<file path="src/rtl/seq_mult_pkg.sv">
// Shared types and helpers for the sequential shift-add multiplier.
package seq_mult_pkg;

  localparam int DEFAULT_WIDTH = 8;
  localparam int MAX_WIDTH     = 32;

  typedef enum logic [1:0] {
    IDLE = 2'd0,
    CALC = 2'd1,
    FIX  = 2'd2,
    DONE = 2'd3
  } state_t;

  // Two's-complement magnitude: negate when the operand is negative.
  // Callers zero-extend a narrower operand and keep the low bits; the low
  // bits of a wide negation equal the narrow negation.
  function automatic logic [MAX_WIDTH-1:0] twos_mag(input logic [MAX_WIDTH-1:0] v,
                                                     input logic                 neg);
    return neg ? (~v + MAX_WIDTH'(1)) : v;
  endfunction

endpackage

</file>
<file path="src/rtl/seq_mult_add.sv">
// WIDTH-bit ripple adder with carry-out, used for the accumulate step.
module seq_mult_add #(
  parameter int WIDTH = 8
) (
  input  logic [WIDTH-1:0] a,
  input  logic [WIDTH-1:0] b,
  output logic [WIDTH-1:0] sum,
  output logic             cout
);

  assign {cout, sum} = {1'b0, a} + {1'b0, b};

endmodule

</file>
<file path="src/rtl/seq_mult_param.sv">
// Sequential shift-add multiplier with valid/ready on operands and result.
// Signed operands are converted to magnitudes, multiplied unsigned, and the
// sign is applied in a dedicated FIX cycle so latency does not depend on mode.
// Optional build macro: SEQ_MULT_EARLY_TERM_EN -- leave CALC as soon as the
// remaining multiplier bits are all zero (variable latency, same product).
//
// state | meaning
// ------+-------------------------------------------------------------
// IDLE  | waiting for operands, in_ready=1
// CALC  | one multiplier bit per cycle: conditional add, shift right
// FIX   | apply sign to the magnitude product
// DONE  | product presented with out_valid until out_ready
module seq_mult_param
  import seq_mult_pkg::*;
#(
  parameter int WIDTH = DEFAULT_WIDTH,
  parameter int CNT_W = $clog2(WIDTH + 1)
) (
  input  logic               clk,
  input  logic               rst,
  input  logic               in_valid,
  output logic               in_ready,
  input  logic [WIDTH-1:0]   a,
  input  logic [WIDTH-1:0]   b,
  input  logic               signed_mode,
  output logic               out_valid,
  input  logic               out_ready,
  output logic [2*WIDTH-1:0] product,
  output logic               busy
);

  localparam int PW = 2 * WIDTH;

  state_t           state;
  logic [WIDTH-1:0] mcand;
  logic [PW-1:0]    preg;
  logic [CNT_W-1:0] cnt;
  logic             neg;

  logic [WIDTH-1:0] mag_a;
  logic [WIDTH-1:0] mag_b;
  logic [WIDTH-1:0] sum;
  logic             cout;
  logic [PW-1:0]    shifted;

  assign mag_a = WIDTH'(twos_mag(MAX_WIDTH'(a), signed_mode & a[WIDTH-1]));
  assign mag_b = WIDTH'(twos_mag(MAX_WIDTH'(b), signed_mode & b[WIDTH-1]));

  seq_mult_add #(.WIDTH(WIDTH)) u_add (
    .a    (preg[PW-1:WIDTH]),
    .b    (mcand),
    .sum  (sum),
    .cout (cout)
  );

  // Next partial product: add mcand when the current multiplier bit is set, then shift right.
  always_comb begin
    shifted = {1'b0, preg[PW-1:1]};
    if (preg[0]) begin
      shifted = {cout, sum, preg[WIDTH-1:1]};
    end
  end

`ifdef SEQ_MULT_EARLY_TERM_EN
  logic [WIDTH-1:0] rem_mask;
  logic             rem_zero;

  // Multiplier bits still to be processed occupy the low cnt bits of preg.
  always_comb begin
    rem_mask = ~({WIDTH{1'b1}} << cnt);
    rem_zero = ((preg[WIDTH-1:0] & rem_mask) == '0);
  end
`endif

  // Control FSM and datapath registers; all outputs registered.
  always_ff @(posedge clk) begin
    if (rst) begin
      state     <= IDLE;
      mcand     <= '0;
      preg      <= '0;
      cnt       <= '0;
      neg       <= 1'b0;
      product   <= '0;
      in_ready  <= 1'b1;
      out_valid <= 1'b0;
      busy      <= 1'b0;
    end else begin
      case (state)
        IDLE: begin
          if (in_valid) begin
            mcand    <= mag_a;
            preg     <= {{WIDTH{1'b0}}, mag_b};
            cnt      <= CNT_W'(WIDTH);
            neg      <= signed_mode & (a[WIDTH-1] ^ b[WIDTH-1]);
            in_ready <= 1'b0;
            busy     <= 1'b1;
            state    <= CALC;
          end
        end
        CALC: begin
`ifdef SEQ_MULT_EARLY_TERM_EN
          if (rem_zero) begin
            // No adds remain; finish the outstanding shifts in one step.
            preg  <= preg >> cnt;
            cnt   <= '0;
            state <= FIX;
          end else
`endif
          begin
            preg <= shifted;
            cnt  <= cnt - CNT_W'(1);
            if (cnt == CNT_W'(1)) begin
              state <= FIX;
            end
          end
        end
        FIX: begin
          product   <= neg ? (~preg + PW'(1)) : preg;
          out_valid <= 1'b1;
          busy      <= 1'b0;
          state     <= DONE;
        end
        DONE: begin
          if (out_ready) begin
            out_valid <= 1'b0;
            product   <= '0;
            in_ready  <= 1'b1;
            state     <= IDLE;
          end
        end
        default: begin
          state <= IDLE;
        end
      endcase
    end
  end

endmodule

</file>
<file path="config.mk">
export PLATFORM = asap7
export DESIGN_NAME = seq_mult_param
export DESIGN_NICKNAME = d
export VERILOG_FILES = /design/src/rtl/seq_mult_pkg.sv /design/src/rtl/seq_mult_add.sv /design/src/rtl/seq_mult_param.sv
export SDC_FILE = /design/constraint.sdc
export NUM_CORES = 1
export LEC_CHECK = 0
export BUFFER_PORTS_ARGS = -buffer_cell BUFx2_ASAP7_75t_R
export CAP_MARGIN = 20
export CORE_MARGIN = 1
export CORE_UTILIZATION = 35
export CORNER = BC
export CTS_CLUSTER_SIZE = 28
export DETAILED_ROUTE_END_ITERATION = 10
export PLACE_DENSITY = 0.55
export SLEW_MARGIN = 15
export SYNTH_ARGS = -nofsm -noshare
export SYNTH_HDL_FRONTEND = slang
export SYNTH_SLANG_ARGS = --single-unit
</file>
<file path="constraint.sdc">
# times in ps, capacitances in fF
create_clock -name clk -period 400 [get_ports clk]
set_input_delay 20 -clock clk [delete_from_list [all_inputs] [get_ports clk]]
set_output_delay 20 -clock clk [all_outputs]
set_load 0.5 [all_outputs]
</file>
# After elaboration in Yosys (flattened, before gate mapping)
# Cells that the tools add are included.
# word_totals
in_bits,21
word_cells,60
ramBits,0
memories,0
rom_bits,0
output_inout_bits,19
latchBits,0
ff_bits,50
# op_classes
bitwise,7
mux,21
n_div,0
eq_ne,7
shift,0
n_addsub,5
reduce_logical,11
multipliers,0
n_lt_le_gt_ge,0
# ops
cell,n
16-bit 2-to-1 mux,4
16-bit one-hot mux with 2 select lines,2
16-bit by 1-bit adder with 16-bit output (second input constant),1
8-bit by 1-bit adder with 8-bit output (second input constant),2
8-bit 2-to-1 mux,2
16-bit NOT,1
8-bit NOT,2
8-bit by 8-bit adder with 9-bit output,1
2-bit one-hot mux with 4 select lines,1
4-bit one-hot mux with 2 select lines,1
2-bit AND reduction,4
2-bit nonzero test,4
2-bit 2-to-1 mux,3
2-bit != test (second input constant),3
1-bit one-hot mux with 2 select lines,3
3-bit AND reduction,2
2-bit equality test (second input constant),2
4-bit by 1-bit equality test with 1-bit output (second input constant),1
1-bit 2-to-1 mux,4
4-bit 2-to-1 mux,1
4-bit by 1-bit subtractor with 4-bit output (second input constant),1
1-bit bitwise AND,3
2-bit by 1-bit equality test with 1-bit output (second input constant),1
2-bit zero test,1
1-bit XOR,1

# Depth between registers and ports, before layout
# Gate-level depths: netlist of run 1.
# depth
depth_word,5
ltp_mapped,8
ltp_nobuf,7

# Cells and area by module
# From an unflattened synthesis of run 1, not the netlist that was laid out.
# hier_totals
hier_cells,395
area_unflattened_um2,49.368
# by_module_without_submodules
mod,n_inst,area_per_inst_um2,seq_area_each_um2,cells_per_inst
seq_mult_param,1,42.617,14.580,341
seq_mult_add,1,6.751,0.000,54

# Least setup slack after synthesis of run 1
# No wires, ideal clock.
# synth_timing
kind,reg2reg
from,reg preg[8]
to,reg preg[11]
setup_ps,15.1
required_ps,384.9
synth_period_minus_slack_ps,201.8
path_slack_ps,198.2
arrival_ps,186.7
path_buffers,1
path_stages_with_launch,9
cell_sequence,DFFHQNx1 > BUFx6f > OR2x2 > FAx1 > MAJx2 > MAJx2 > XOR2x2 > OR3x1 > AO31x2
# synth_between
elab_chain_len,3
# synth_rtl
item,line,source
from (decl),seq_mult_param.sv:36,logic [PW-1:0] preg;
from (signal assigned),seq_mult_param.sv:92,"preg <= {{WIDTH{1'b0}}, mag_b};"
from (signal assigned),seq_mult_param.sv:110,preg <= shifted;
8-bit by 8-bit adder with 9-bit output,seq_mult_add.sv:11,"assign {cout, sum} = {1'b0, a} + {1'b0, b};"
16-bit 2-to-1 mux,seq_mult_param.sv:59,if (preg[0]) begin
16-bit one-hot mux with 2 select lines,seq_mult_param.sv:88,case (state)
# Every way passes these cells.
# A chain may end at the register's enable or synchronous reset.

# Final worst setup path of run 1
# layout_timing
from,reg preg[0]
to,reg product[11]
# layout_between
elab_chain_len,4
# layout_rtl
item,line,source
16-bit NOT,seq_mult_param.sv:118,product <= neg ? (~preg + PW'(1)) : preg;
16-bit by 1-bit adder with 16-bit output,seq_mult_param.sv:118,
16-bit 2-to-1 mux,seq_mult_param.sv:118,
16-bit one-hot mux with 2 select lines,seq_mult_param.sv:88,
to (signal assigned),seq_mult_param.sv:118,
to (decl),seq_mult_param.sv:28,"output logic [2*WIDTH-1:0] product,"
# Every way passes these cells.

==> results of run 1 <==
-- worst min-delay path: cells and delay by family --
kind                   cells  cell delay [ps]
AND/OR/NAND/NOR            1               11
AO/OA/AOI/OAI              1               14
buffers and inverters      1               14
-- per-stage QoR --
step,cells,setup slack (ps),utilization
after floorplan,351,198,-
after global placement,449,172,0.381
final,459,172,0.388
after CTS,459,170,0.388
after global routing,459,163,0.388
after detailed placement,449,170,0.381
-- cell families (layout without fill, tap and decap cells) --
kind of cell	Yosys count	in the layout	synth area share
buf+inv	59	83	0.0765
fa+ha+maj	6	6	0.0186
flops	50	50	0.316
compound gates	100	100	0.258
simple gates	96	96	0.190
xor+xnor	40	40	0.142
-- what timing repair did --
| item | CTS | global route |
|---|---|---|
| hold buffers | 2 | 0 |
| setup buffers | 0 | 0 |
| hold endpoints to repair | 2 | 0 |
-- registers in the layout (all words and copies together) (netlist names) --
| name | cells |
|---|---|
| cnt | 4 |
| product | 16 |
| neg | 1 |
| in_ready | 1 |
| mcand | 8 |
| out_valid | 1 |
| state | 2 |
| busy | 1 |
| preg | 16 |
-- cell type report --
class | instances | share of cell area
inverter | 34 | 0.0298
multi-input combinational | 242 | 0.557
clock buffer | 6 | 0.0125
tap | 84 | 0.0487
clock inverter | 2 | 0.00290
timing repair buffer | 41 | 0.0594
sequential | 50 | 0.290
-- worst max path at each step --
| stage | from | endpoint | slack (ps) | cells past startpoint |
|---|---|---|---|---|
| floorplan | preg[8]$_SDFFE_PP0P_ | preg[11]$_SDFFE_PP0P_ | 198 | 8 |
| global placement | preg[0]$_SDFFE_PP0P_ | product[12]$_SDFFE_PP0P_ | 172 | 6 |
| detailed placement | preg[0]$_SDFFE_PP0P_ | product[12]$_SDFFE_PP0P_ | 170 | 6 |
| CTS | preg[0]$_SDFFE_PP0P_ | product[11]$_SDFFE_PP0P_ | 170 | 6 |
| global route | preg[0]$_SDFFE_PP0P_ | product[11]$_SDFFE_PP0P_ | 163 | 6 |
| finish | preg[0]$_SDFFE_PP0P_ | product[11]$_SDFFE_PP0P_ | 172 | 6 |
-- synth_stat cells, drive strengths merged (6+ instances only) --
master  instances  area, sq um
OR2            14         1.22
OR3            14         1.22
NAND2          16         1.40
NOR2           12         1.05
OA21           13         1.33
OA211          20         2.33
AO21           24         2.11
XOR2           10         1.60
INV            34         1.50
OAI22          18         2.62
DFFHQN         50         14.6
XNOR2          30         4.93
AND2           15         1.31
BUF            25         2.03
OA222           6         1.05
AND3           18         1.57
OAI21           9         1.05
-- metal layers --
layer  global-route usage  up-vias  wire, um
M7                      0        -         0
M6                      0        0         0
M5                 0.0185        0        22
M4                 0.0159       19        57
M3                  0.101      110       359
M2                  0.138     1681       372
M1                      -     1238         -
-- power by group --
part           internal (mW)  switching (mW)
Clock                 0.0390          0.0645
Sequential             0.212          0.0274
Combinational         0.0837          0.0714
==> results.txt, run 1 <==
- After detailed routing, the total wire length is 812 um.
* Via-per-instance ratio: 6.64
* Clock buffer count from CTS: 5
- Worst R2R End: product[11]$_SDFFE_PP0P_
- The design draws 0.498 mW.
* Highest net fanout along the worst path: 17
- Post-Syn Nets: 373
* Pre-Repair DR Iteration Count: 4
- Routed vias: 3048
- CTS placed an instance of BUFx4_ASAP7_75t_R at the clock tree root.
- The number of global-route vias before repair is 2782.
- Core Box Area: 130 sq um
* Period minus WS final: 228 ps
- In this run the number of H-tree levels came out at 2.
- For the worst-skew pair, the clock arrives at the later sink with an insertion delay of 45 ps.
* Final critical-path share of the clock period: 0.570
- Startpoint kind of the worst setup timing path: flip-flop
- Residual antenna-violating net count after detailed routing: 0
- At the pin with the least slew margin, the transition time is 136 ps.
- Cells after synthesis: 351
- The total count of hold-check failures in the final report was 0.
- Setup repair after global routing left no endpoint under its margin.
- Pins over their slew limit: 0
* FF-to-FF Start: preg[0]$_SDFFE_PP0P_
* Fraction of final layout cells with drive strength greater than 1: 0.427
* Average instance area after synthesis: 0.131 sq um
* Sequence of cells on the critical path: AND5x2 > AND3x1 > AND4x2 > NOR2x1 > XNOR2x1 > OAI22x1
- Placer's final routability congestion estimate: 0.524
- Top Ports: 40
* # setup viols final: 0
- VDD sags by at most 1.75 mV.
- Yosys warning total: 1
- For the worst setup path, the data required time is 433 ps.
- The first global-routing pass estimated 1320 um of wire.
* Number of buffers and inverters on the critical path: 0
* Final hold slack: 1.83 ps
- Floorplan die height: 13.5 um
- Dividing total power by cell area gives a power density of 9890 nW/um^2.
- Across every metal layer, demand over resource in global routing totals 0.0557.
- Number of remaining DRC errors: 0
- Hold Path Cell Cnt: 3
- Clock sink total: 50
- Leaving out fill and tap cells, the most frequent cells in the layout are DFFHQNx1_ASAP7_75t_R (50), BUFx2_ASAP7_75t_R (41), INVx1_ASAP7_75t_R (33), AO21x1_ASAP7_75t_R (23), XNOR2x2_ASAP7_75t_R (22).
- Worst-case hold path end point: busy$_SDFFE_PP0P_
- Critical setup path kind: flip-flop to flip-flop
- Routed wire length per instance: 1.77 um
- Port Buf Inserts: 39
- Cell area after synthesis: 46.1 sq um
- The largest single stage delay on the critical path is 81 ps.
- Multi-input gate area: 28.0 sq um
* Highest achievable clock rate: 4380 MHz
- TritonCTS built the clock tree.
- Category of cells accounting for the largest share of critical-path delay: simple AND/OR/NAND/NOR gates
- After global routing the overflow that remains totals 0.
* Skew final: 3.96 ps
- Flop-to-flop setup slack: 172 ps
- After clock tree synthesis, the clock-pin slew on the worst setup and hold paths is 23 ps.
- Outcome: completed
* Seq/Total Area, Yosys: 0.316
* Sequential standard cell area: 14.6 sq um
* Filler cell count in the final layout: 650
- Number of maximum-capacitance constraint violations: 0
* Length in cells of the worst reg-to-reg path: 6
* Most used flip-flop cell after synthesis: DFFHQNx1_ASAP7_75t_R
- From synthesis to final layout, the design area changed by 9.07%.
- Data arrival time of the critical path: 261 ps
* Setup Total Neg Slack: 0 ps
- The min-delay analysis places its worst path in the category input pin to flip-flop.
- The detailed router finished its first iteration with 80 violations.
* Horizontal die dimension: 13.5 um
* N_diodes: 0
- Synth Register Bits: 50
- CTS Buffer Depth: 2
* Relative slew slack: 0.574
- On the critical path, the stage with the largest delay is an instance of DFFHQNx1_ASAP7_75t_R.
* Layout Nets: 396
- The number of gates resized after CTS was 0.
- FP Rows: 42
- Placed wire-length estimate after detailed placement: 605 um
* Endpoint class of the critical path: flip-flop
* Distinct cell type count after synthesis: 35
- Entering global routing, the biggest net connects 27 pins.
* Area of the die: 182 sq um
* Starting density of the core: 0.355
- In this run the static leakage power is 32.1 nW.
- Placed cell area: 49.4 sq um
- The worst hold path begins at in_valid.
* Leading cell type in the layout, fill and taps excluded: DFFHQNx1_ASAP7_75t_R
- For this run, asynchronously set or reset flops after synthesis account for 0.
- Once layout is done, the placed cells without fillers occupy 50.3 sq um.
Note: power is estimated with default switching activity, not from simulation.
==> run 2: changes to the inputs <==
PLACE_DENSITY = 0.57   (was 0.55)
clock period = 190 ps   (was 400 ps; I/O delays follow)
==> run 2 against run 1 <==
Global-route usage rose by 0.42 points. Largest power group unchanged. Sequential cell count unchanged. Hold slack better by 0.27 ps.
==> results.txt, run 2 (synthesis gave the netlist of run 1 again) <==
* Slowest CP cell: DFFHQNx1_ASAP7_75t_R (unchanged)
- Routed wire length: 841 um (was 812 um)
- Aggregate global-route resource usage: 0.0599 (was 0.0557)
- The leakage power of the design was 36.7 nW (was 32.1 nW).
* Fraction of final layout cells with drive strength greater than 1: 0.482 (was 0.427)
* Endpoint class of the critical path: flip-flop (unchanged)
- Skew final: 2.68 ps (was 3.96 ps)
- The number of antenna diodes is 0 (unchanged).
- Most used cells in the layout excluding fill and tap cells: DFFHQNx1_ASAP7_75t_R (49), BUFx2_ASAP7_75t_R (49), INVx1_ASAP7_75t_R (33), BUFx3_ASAP7_75t_R (31), AO21x1_ASAP7_75t_R (23) (was DFFHQNx1_ASAP7_75t_R (50), BUFx2_ASAP7_75t_R (41), INVx1_ASAP7_75t_R (33), AO21x1_ASAP7_75t_R (23), XNOR2x2_ASAP7_75t_R (22))
- Total power per unit cell area: 22200 nW/um^2 (was 9890 nW/um^2)
* RSZ-0062 raised after global routing: true (was false)
* Area of the die: 182 sq um (unchanged)
- The I/O pin count was 40 (unchanged).
- Placer's final routability congestion estimate: 0.542 (was 0.524)
- Length in cells of the worst reg-to-reg path: 7 (was 6)
- Final core utilization: 0.418 (was 0.388)
- Starting density of the core: 0.355 (unchanged)
* Highest net fanout along the worst path: 2 (was 17)
- Library cell used as clock root buffer: BUFx4_ASAP7_75t_R (unchanged)
* Layout Nets: 435 (was 396)
* Number of maximum-capacitance constraint violations: 0 (unchanged)
* CP Launch Point: mcand[0]$_SDFFE_PP0P_ (was preg[0]$_SDFFE_PP0P_)
- Transition time at the pin with the least slew margin: 95.7 ps (was 136 ps)
- Placed cell area: 52.1 sq um (was 49.4 sq um)
* Pins over their slew limit: 0 (unchanged)
* Placed wire-length estimate after detailed placement: 680 um (was 605 um)
- Final instance area: 54.3 sq um (was 50.3 sq um)
- Portion of total power attributed to sequential cells: 0.399 (was 0.481)
- Setup Total Neg Slack: 0 ps (unchanged)
- The pin count of the biggest net entering global routing came to 21 (was 27).
* Startpoint kind of the worst setup timing path: flip-flop (unchanged)
- CTS Buffer Depth: 2 (unchanged)
- The type of the worst min-delay path is input pin to flip-flop (unchanged).
- The data required time of the critical path was 227 ps (was 433 ps).
- The reported net switching power was 0.350 mW (was 0.163 mW).
* Clock transition time at the flip-flop clock pins of the worst setup and hold paths: 21 ps (was 23 ps)
- The number of buffers created by CTS is 5 (unchanged).
- The number of instances resized during post-cts repair came to 0 (unchanged).
- The vertical extent of the die was 13.5 um (unchanged).
- The clock tree from TritonCTS is built (unchanged).
- Residual antenna-violating net count after detailed routing: 0 (unchanged)
- The critical path data arrival time came to 225 ps (was 261 ps).
- Peak ir drop on the vdd network: 5.78 mV (was 1.75 mV)
- Horizontal die dimension: 13.5 um (unchanged)
- Part of the power in combinational logic: 0.322 (was 0.312)
- The clock latency on the worst-skew pair was 44 ps (was 45 ps).
- Relative slew slack: 0.701 (was 0.574)
- Counting stages on the worst path, the most repeated cell is MAJx2_ASAP7_75t_R.
- Outcome: completed (unchanged).
- Aggregate global routing overflow: 0 (unchanged)
- Wire length of the first global-routing pass: 1420 um (was 1320 um)
- The detailed-route DRC error count was 0 (unchanged).
- The total count of hold-check failures in the final report was 0 (unchanged).
* FF-to-FF Start: mcand[0]$_SDFFE_PP0P_ (was preg[0]$_SDFFE_PP0P_)
- Routed wire length per instance: 1.69 um (was 1.77 um)
- The number of global-route vias before repair came to 3034 (was 2782).
- The number of buffers inserted by port buffering is 39 (unchanged).
- The delay of the slowest cell on the worst path is 40 ps (was 81 ps).
* Filler cell count in the final layout: 686 (was 650)
- The area growth from synthesis to layout is 17.6% (was 9.07%).
* Highest achievable clock rate: 5320 MHz (was 4380 MHz)
* # setup viols final: 0 (unchanged)
- Internal portion of total power: 0.855 mW (was 0.334 mW)
- The type of the worst setup path is flip-flop to flip-flop (unchanged).
- The share of the clock period used by the worst path came to 0.989 (was 0.570).
- Period minus WS final: 188 ps (was 228 ps)
* Hold Path Cell Cnt: 3 (unchanged)
* Registers with the most flip-flops: preg (16), product (16), mcand (8) (unchanged)
* Core Box Area: 130 sq um (unchanged)
- Depth of the CTS H-tree: 2 (unchanged)
- The sink count of the clock tree is 50 (unchanged).
- The number of detailed-route iterations in the first pass is 4 (unchanged).
* Routed vias: 3166 (was 3048)
- The number of core rows is 42 (unchanged).
- The fraction of power spent switching nets is 0.291 (was 0.328).
- The fraction of power consumed by the clock network is 0.280 (was 0.208).
- Sequence of cells on the critical path: OR2x2 > FAx1 > MAJx2 > MAJx2 > XOR2x2 > OR3x1 > AO31x2 (was AND5x2 > AND3x1 > AND4x2 > NOR2x1 > XNOR2x1 > OAI22x1).
* Via-per-instance ratio: 6.37 (was 6.64)
- Worst hold path startpoint: a[5] (was in_valid)
- Number of violations reported at the end of detailed-routing iteration 0: 94 (was 80)
[run 2: worst paths after layout]
kind                                                  to  slack (ps)
worst max-delay path               preg[11]$_SDFFE_PP0P_           2
worst max register to register     preg[11]$_SDFFE_PP0P_           2
worst min-delay path               mcand[5]$_SDFFE_PP0P_           2
worst min register to register  product[12]$_SDFFE_PP0P_          36
[run 2: per-stage QoR]
| step | hold slack, ps | instances | setup WS [ps] | power (mW) |
|---|---|---|---|---|
| after global placement | 27.3 | 480 | 0.419 | 0.879 |
| after detailed placement | 27.3 | 480 | -0.664 | 0.882 |
| final | 2.10 | 497 | 2.04 | 1.21 |
| after global routing | 0.182 | 497 | -4.71 | 1.24 |
| after CTS | 0.843 | 497 | 2.59 | 1.21 |
| after floorplan | 20.6 | 351 | -11.5 | 0.815 |
[run 2: final cells by class]
cell class	count	area (sq um)	area share
Sequential cell	50	14.6	0.269
Tap cell	84	2.45	0.0451
Timing Repair Buffer	80	6.28	0.116
Inverter	34	1.50	0.0277
Clock buffer	7	1.39	0.0255
Multi-Input combinational cell	242	28.0	0.517
[run 2: timing repair]
action / CTS / global route
hold endpoints to repair: 11 / 0
hold buffers: 10 / 0
setup endpoints to repair: 0 / 2
setup buffers: 0 / 0
[run 2: power by group through the flow]
stage / combinational [mW] / clock (mW) / sequential (mW)
after floorplan: 0.323 / 0 / 0.492
after global placement: 0.382 / 0 / 0.497
after detailed placement: 0.385 / 0 / 0.497
after CTS: 0.390 / 0.342 / 0.481
after global routing: 0.406 / 0.351 / 0.484
final: 0.388 / 0.337 / 0.480
[run 2: per-layer routing]
layer / vias up / track usage / routed length, um
M3: 114 / 0.116 / 389
M5: 0 / 0.0178 / 20
M1: 1317 / - / -
M2: 1717 / 0.142 / 377
M7: - / 0 / 0
M4: 18 / 0.0172 / 54
M6: 0 / 0 / 0
[run 2: worst max-delay path: cells and delay by family (launching register included)]
family / cells / cell delay (ps)
AO/OA/AOI/OAI: 1 / 15
AND/OR/NAND/NOR: 2 / 35
adder cells (fa/ha/maj): 3 / 65
flip-flops: 1 / 40
XOR/XNOR: 1 / 26
==> run 3: changes to the inputs <==
CAP_MARGIN = default   (was 20)
CORE_UTILIZATION = 26   (was 35)
PLACE_DENSITY = 0.46   (was 0.57)
==> run 3 against run 2 <==
Die area grew 29%. Count of clock-buffer cells in the layout shrank 1. Cell count grew 3.8%. Largest power group unchanged.
==> results.txt, run 3 (synthesis gave the netlist of run 1 again) <==
* Top Ports: 40 (unchanged)
* RSZ-0062 raised after global routing: true (unchanged)
- The length of routed M4 wiring is 48 um (was 54 um).
- The library cell used as clock root buffer is BUFx4_ASAP7_75t_R (unchanged).
* Clock sink total: 50 (unchanged)
* Clock buffer count from CTS: 5 (unchanged)
* Hold Path Cell Cnt: 3 (unchanged)
- Period minus WS final: 186 ps (was 188 ps)
* Final instance area: 54.5 sq um (was 54.3 sq um)
- Routed vias: 3150 (was 3166)
- Worst-skew pair later-pin latency: 44 ps (about the same)
- Final hold slack: 2.34 ps (was 2.10 ps)
- Most used cells in the layout excluding fill and tap cells: BUFx2_ASAP7_75t_R (50), DFFHQNx1_ASAP7_75t_R (49), BUFx3_ASAP7_75t_R (34), INVx1_ASAP7_75t_R (33), AO21x1_ASAP7_75t_R (23) (was DFFHQNx1_ASAP7_75t_R (49), BUFx2_ASAP7_75t_R (49), INVx1_ASAP7_75t_R (33), BUFx3_ASAP7_75t_R (31), AO21x1_ASAP7_75t_R (23)).
- The critical path data arrival time came to 228 ps (was 225 ps).
- The global placer's final weighted congestion came to 0.526 (was 0.542).
- The wire length on M3 was 396 um (was 389 um).
* Length in cells of the worst reg-to-reg path: 6 (was 7)
* N_diodes: 0 (unchanged)
- Number of violations reported at the end of detailed-routing iteration 0: 83 (was 94)
- The via-per-instance ratio is 6.10 (was 6.37).
- The pin count of the biggest net entering global routing was 18 (was 21).
* Highest achievable clock rate: 5380 MHz (was 5320 MHz)
- Layout Nets: 441 (was 435)
- Startpoint kind of the worst setup timing path: flip-flop (unchanged)
- The total count of hold-check failures in the final report came to 0 (unchanged).
- Outcome: completed (unchanged)
* Fraction of final layout cells with drive strength greater than 1: 0.488 (was 0.482)
- The count of pins over their slew limit was 0 (unchanged).
* Number of maximum-capacitance constraint violations: 0 (unchanged)
* Peak ir drop on the vdd network: 3.77 mV (was 5.78 mV)
- The endpoint class of the critical path is a flip-flop (unchanged).
- Skew final: 2.60 ps (was 2.68 ps)
* Critical setup path kind: flip-flop to flip-flop (unchanged)
- Max stage delay on crit path: 53 ps (was 40 ps)
- Floorplan die height: 15.3 um (was 13.5 um)
* Placed wire-length estimate after detailed placement: 717 um (was 680 um)
- Transition time at the pin with the least slew margin: 82.7 ps (was 95.7 ps)
* FP Rows: 49 (was 42)
- Port Buf Inserts: 39 (unchanged)
* Total power per unit cell area: 19700 nW/um^2 (was 22200 nW/um^2)
* Most prevalent standard cell on the critical path: OA211x2_ASAP7_75t_R (was MAJx2_ASAP7_75t_R)
* Quantity of gates resized following cts: 0 (unchanged)
- Number of buffers and inverters on the critical path: 0 (unchanged)
* Class of the tightest hold or removal check: input pin to flip-flop (unchanged)
- The library cell used most frequently in the layout, excluding fill and tap cells, is BUFx2_ASAP7_75t_R.
- The detailed-route DRC error count is 0 (unchanged).
- Core Box Area: 176 sq um (was 130 sq um)
* Wire length of the first global-routing pass: 1440 um (was 1420 um)
* Aggregate global routing overflow: 0 (unchanged)
* Area of the die: 235 sq um (was 182 sq um)
- Worst-case hold path end point: mcand[5]$_SDFFE_PP0P_ (unchanged)
* CTS Buffer Depth: 2 (unchanged)
* Pre-Repair DR Iteration Count: 4 (unchanged)
- Clock transition time at the flip-flop clock pins of the worst setup and hold paths: 20 ps (was 21 ps)
- WP data required: 232 ps (was 227 ps)
- Category of cells accounting for the largest share of critical-path delay: compound AO/OA/AOI/OAI gates (was adder cells)
- Routed wire length per instance: 1.75 um (was 1.69 um)
* Placed cell area: 53.0 sq um (was 52.1 sq um)
* Worst hold path startpoint: a[5] (unchanged)
- The total routed wirelength is 903 um (was 841 um).
- Number of global-route vias before repair: 2963 (was 3034)
- CTS tree: built (unchanged)
- Slowest CP cell: DFFHQNx2_ASAP7_75t_R (was DFFHQNx1_ASAP7_75t_R)
* Sequence of cells on the critical path: OA211x2 > OR3x1 > OA21x2 > AO21x1 > XNOR2x1 > OA211x2 (was OR2x2 > FAx1 > MAJx2 > MAJx2 > XOR2x2 > OR3x1 > AO31x2)
- The worst slew slack as a fraction of its limit is 0.742 (was 0.701).
* Worst R2R End: preg[14]$_SDFFE_PP0P_ (was preg[11]$_SDFFE_PP0P_)
* FF-to-FF Start: preg[9]$_SDFFE_PP0P_ (was mcand[0]$_SDFFE_PP0P_)
- Aggregate global-route resource usage: 0.0486 (was 0.0599)
* M2 routed wirelength after detailed routing: 435 um (was 377 um)
- The internal reg-to-reg setup slack was 4 ps (was 2 ps).
* Final critical-path share of the clock period: 0.978 (was 0.989)
- Registers with the most flip-flops: preg (16), product (16), mcand (8) (unchanged).
- The number of routed nets with antenna violations came to 0 (unchanged).
* Depth of the CTS H-tree: 2 (unchanged)
- The maximum fanout count along the critical path came to 5 (was 2).
- Area growth, synth to finish: 18.2% (was 17.6%)
- Starting density of the core: 0.263 (was 0.355)
* Leakage power total: 36.7 nW (about the same)
- Horizontal die dimension: 15.3 um (was 13.5 um)
- # setup viols final: 0 (unchanged)
run 3: changes by cell type in the layout (fill, tap and decap cells not counted), sizes merged:
cell	delta
BUF	+5
run 3: where the power goes:
| group | internal, mW | switching, mW | leakage (nW) |
|---|---|---|---|
| sequential | 0.446 | 0.0349 | 8.19 |
| clock | 0.0765 | 0.123 | 0.468 |
| combinational | 0.213 | 0.183 | 28.0 |
run 3: worst reg2reg max path, delay by kind of cell, from the launching register on:
kind / cells / stage delay, ps
AOI/OAI and AO/OA: 4 / 92
DFF: 1 / 53
and+or+nand+nor: 1 / 25
xor gates and xnor gates: 1 / 15
run 3: per-layer routing:
metal  vias to the layer above  share of wire  global-route usage
M3                         104           0.44              0.0875
M5                           0          0.024              0.0151
M1                        1330              -                   -
M2                        1696           0.48               0.123
M6                           0              0                   0
M4                          20          0.053              0.0123
M7                           -              0                   0
run 3: timing repair:
action / in CTS / in global routing
endpoints found under the hold margin: 10 / 1
setup buffers: 0 / 1
endpoints found under the setup margin: 0 / 3
hold buffers: 10 / 1
run 3: worst max path at each step:
| stage | end | from | cells past startpoint |
|---|---|---|---|
| after global routing | preg[11]$_SDFFE_PP0P_ | preg[8]$_SDFFE_PP0P_ | 7 |
| after detailed placement | preg[14]$_SDFFE_PP0P_ | mcand[1]$_SDFFE_PP0P_ | 6 |
| after CTS | preg[11]$_SDFFE_PP0P_ | preg[9]$_SDFFE_PP0P_ | 6 |
| after floorplan | preg[11]$_SDFFE_PP0P_ | preg[8]$_SDFFE_PP0P_ | 8 |
| final | preg[14]$_SDFFE_PP0P_ | preg[9]$_SDFFE_PP0P_ | 6 |
| after global placement | preg[14]$_SDFFE_PP0P_ | preg[9]$_SDFFE_PP0P_ | 6 |
run 3: per-stage QoR:
step	setup WS (ps)	TNS, ps	power (mW)	util	cells
finish	4.25	0	1.08	0.310	516
global route	-0.541	-0.541	1.11	0.310	516
CTS	2.76	0	1.09	0.309	514
detailed placement	-1.05	-1.47	0.891	0.302	498
global placement	0.124	0	0.890	0.302	498
floorplan	-11.5	-15.6	0.815	-	351
run 3: cell type report:
cell class / count / area [sq um]
Clock buffer: 6 / 0.627
Fill cell: 843 / 121
Inverter: 34 / 1.50
Multi-Input combinational cell: 242 / 28.0
Sequential cell: 50 / 14.6
Tap cell: 98 / 2.86
Timing Repair Buffer: 86 / 6.91
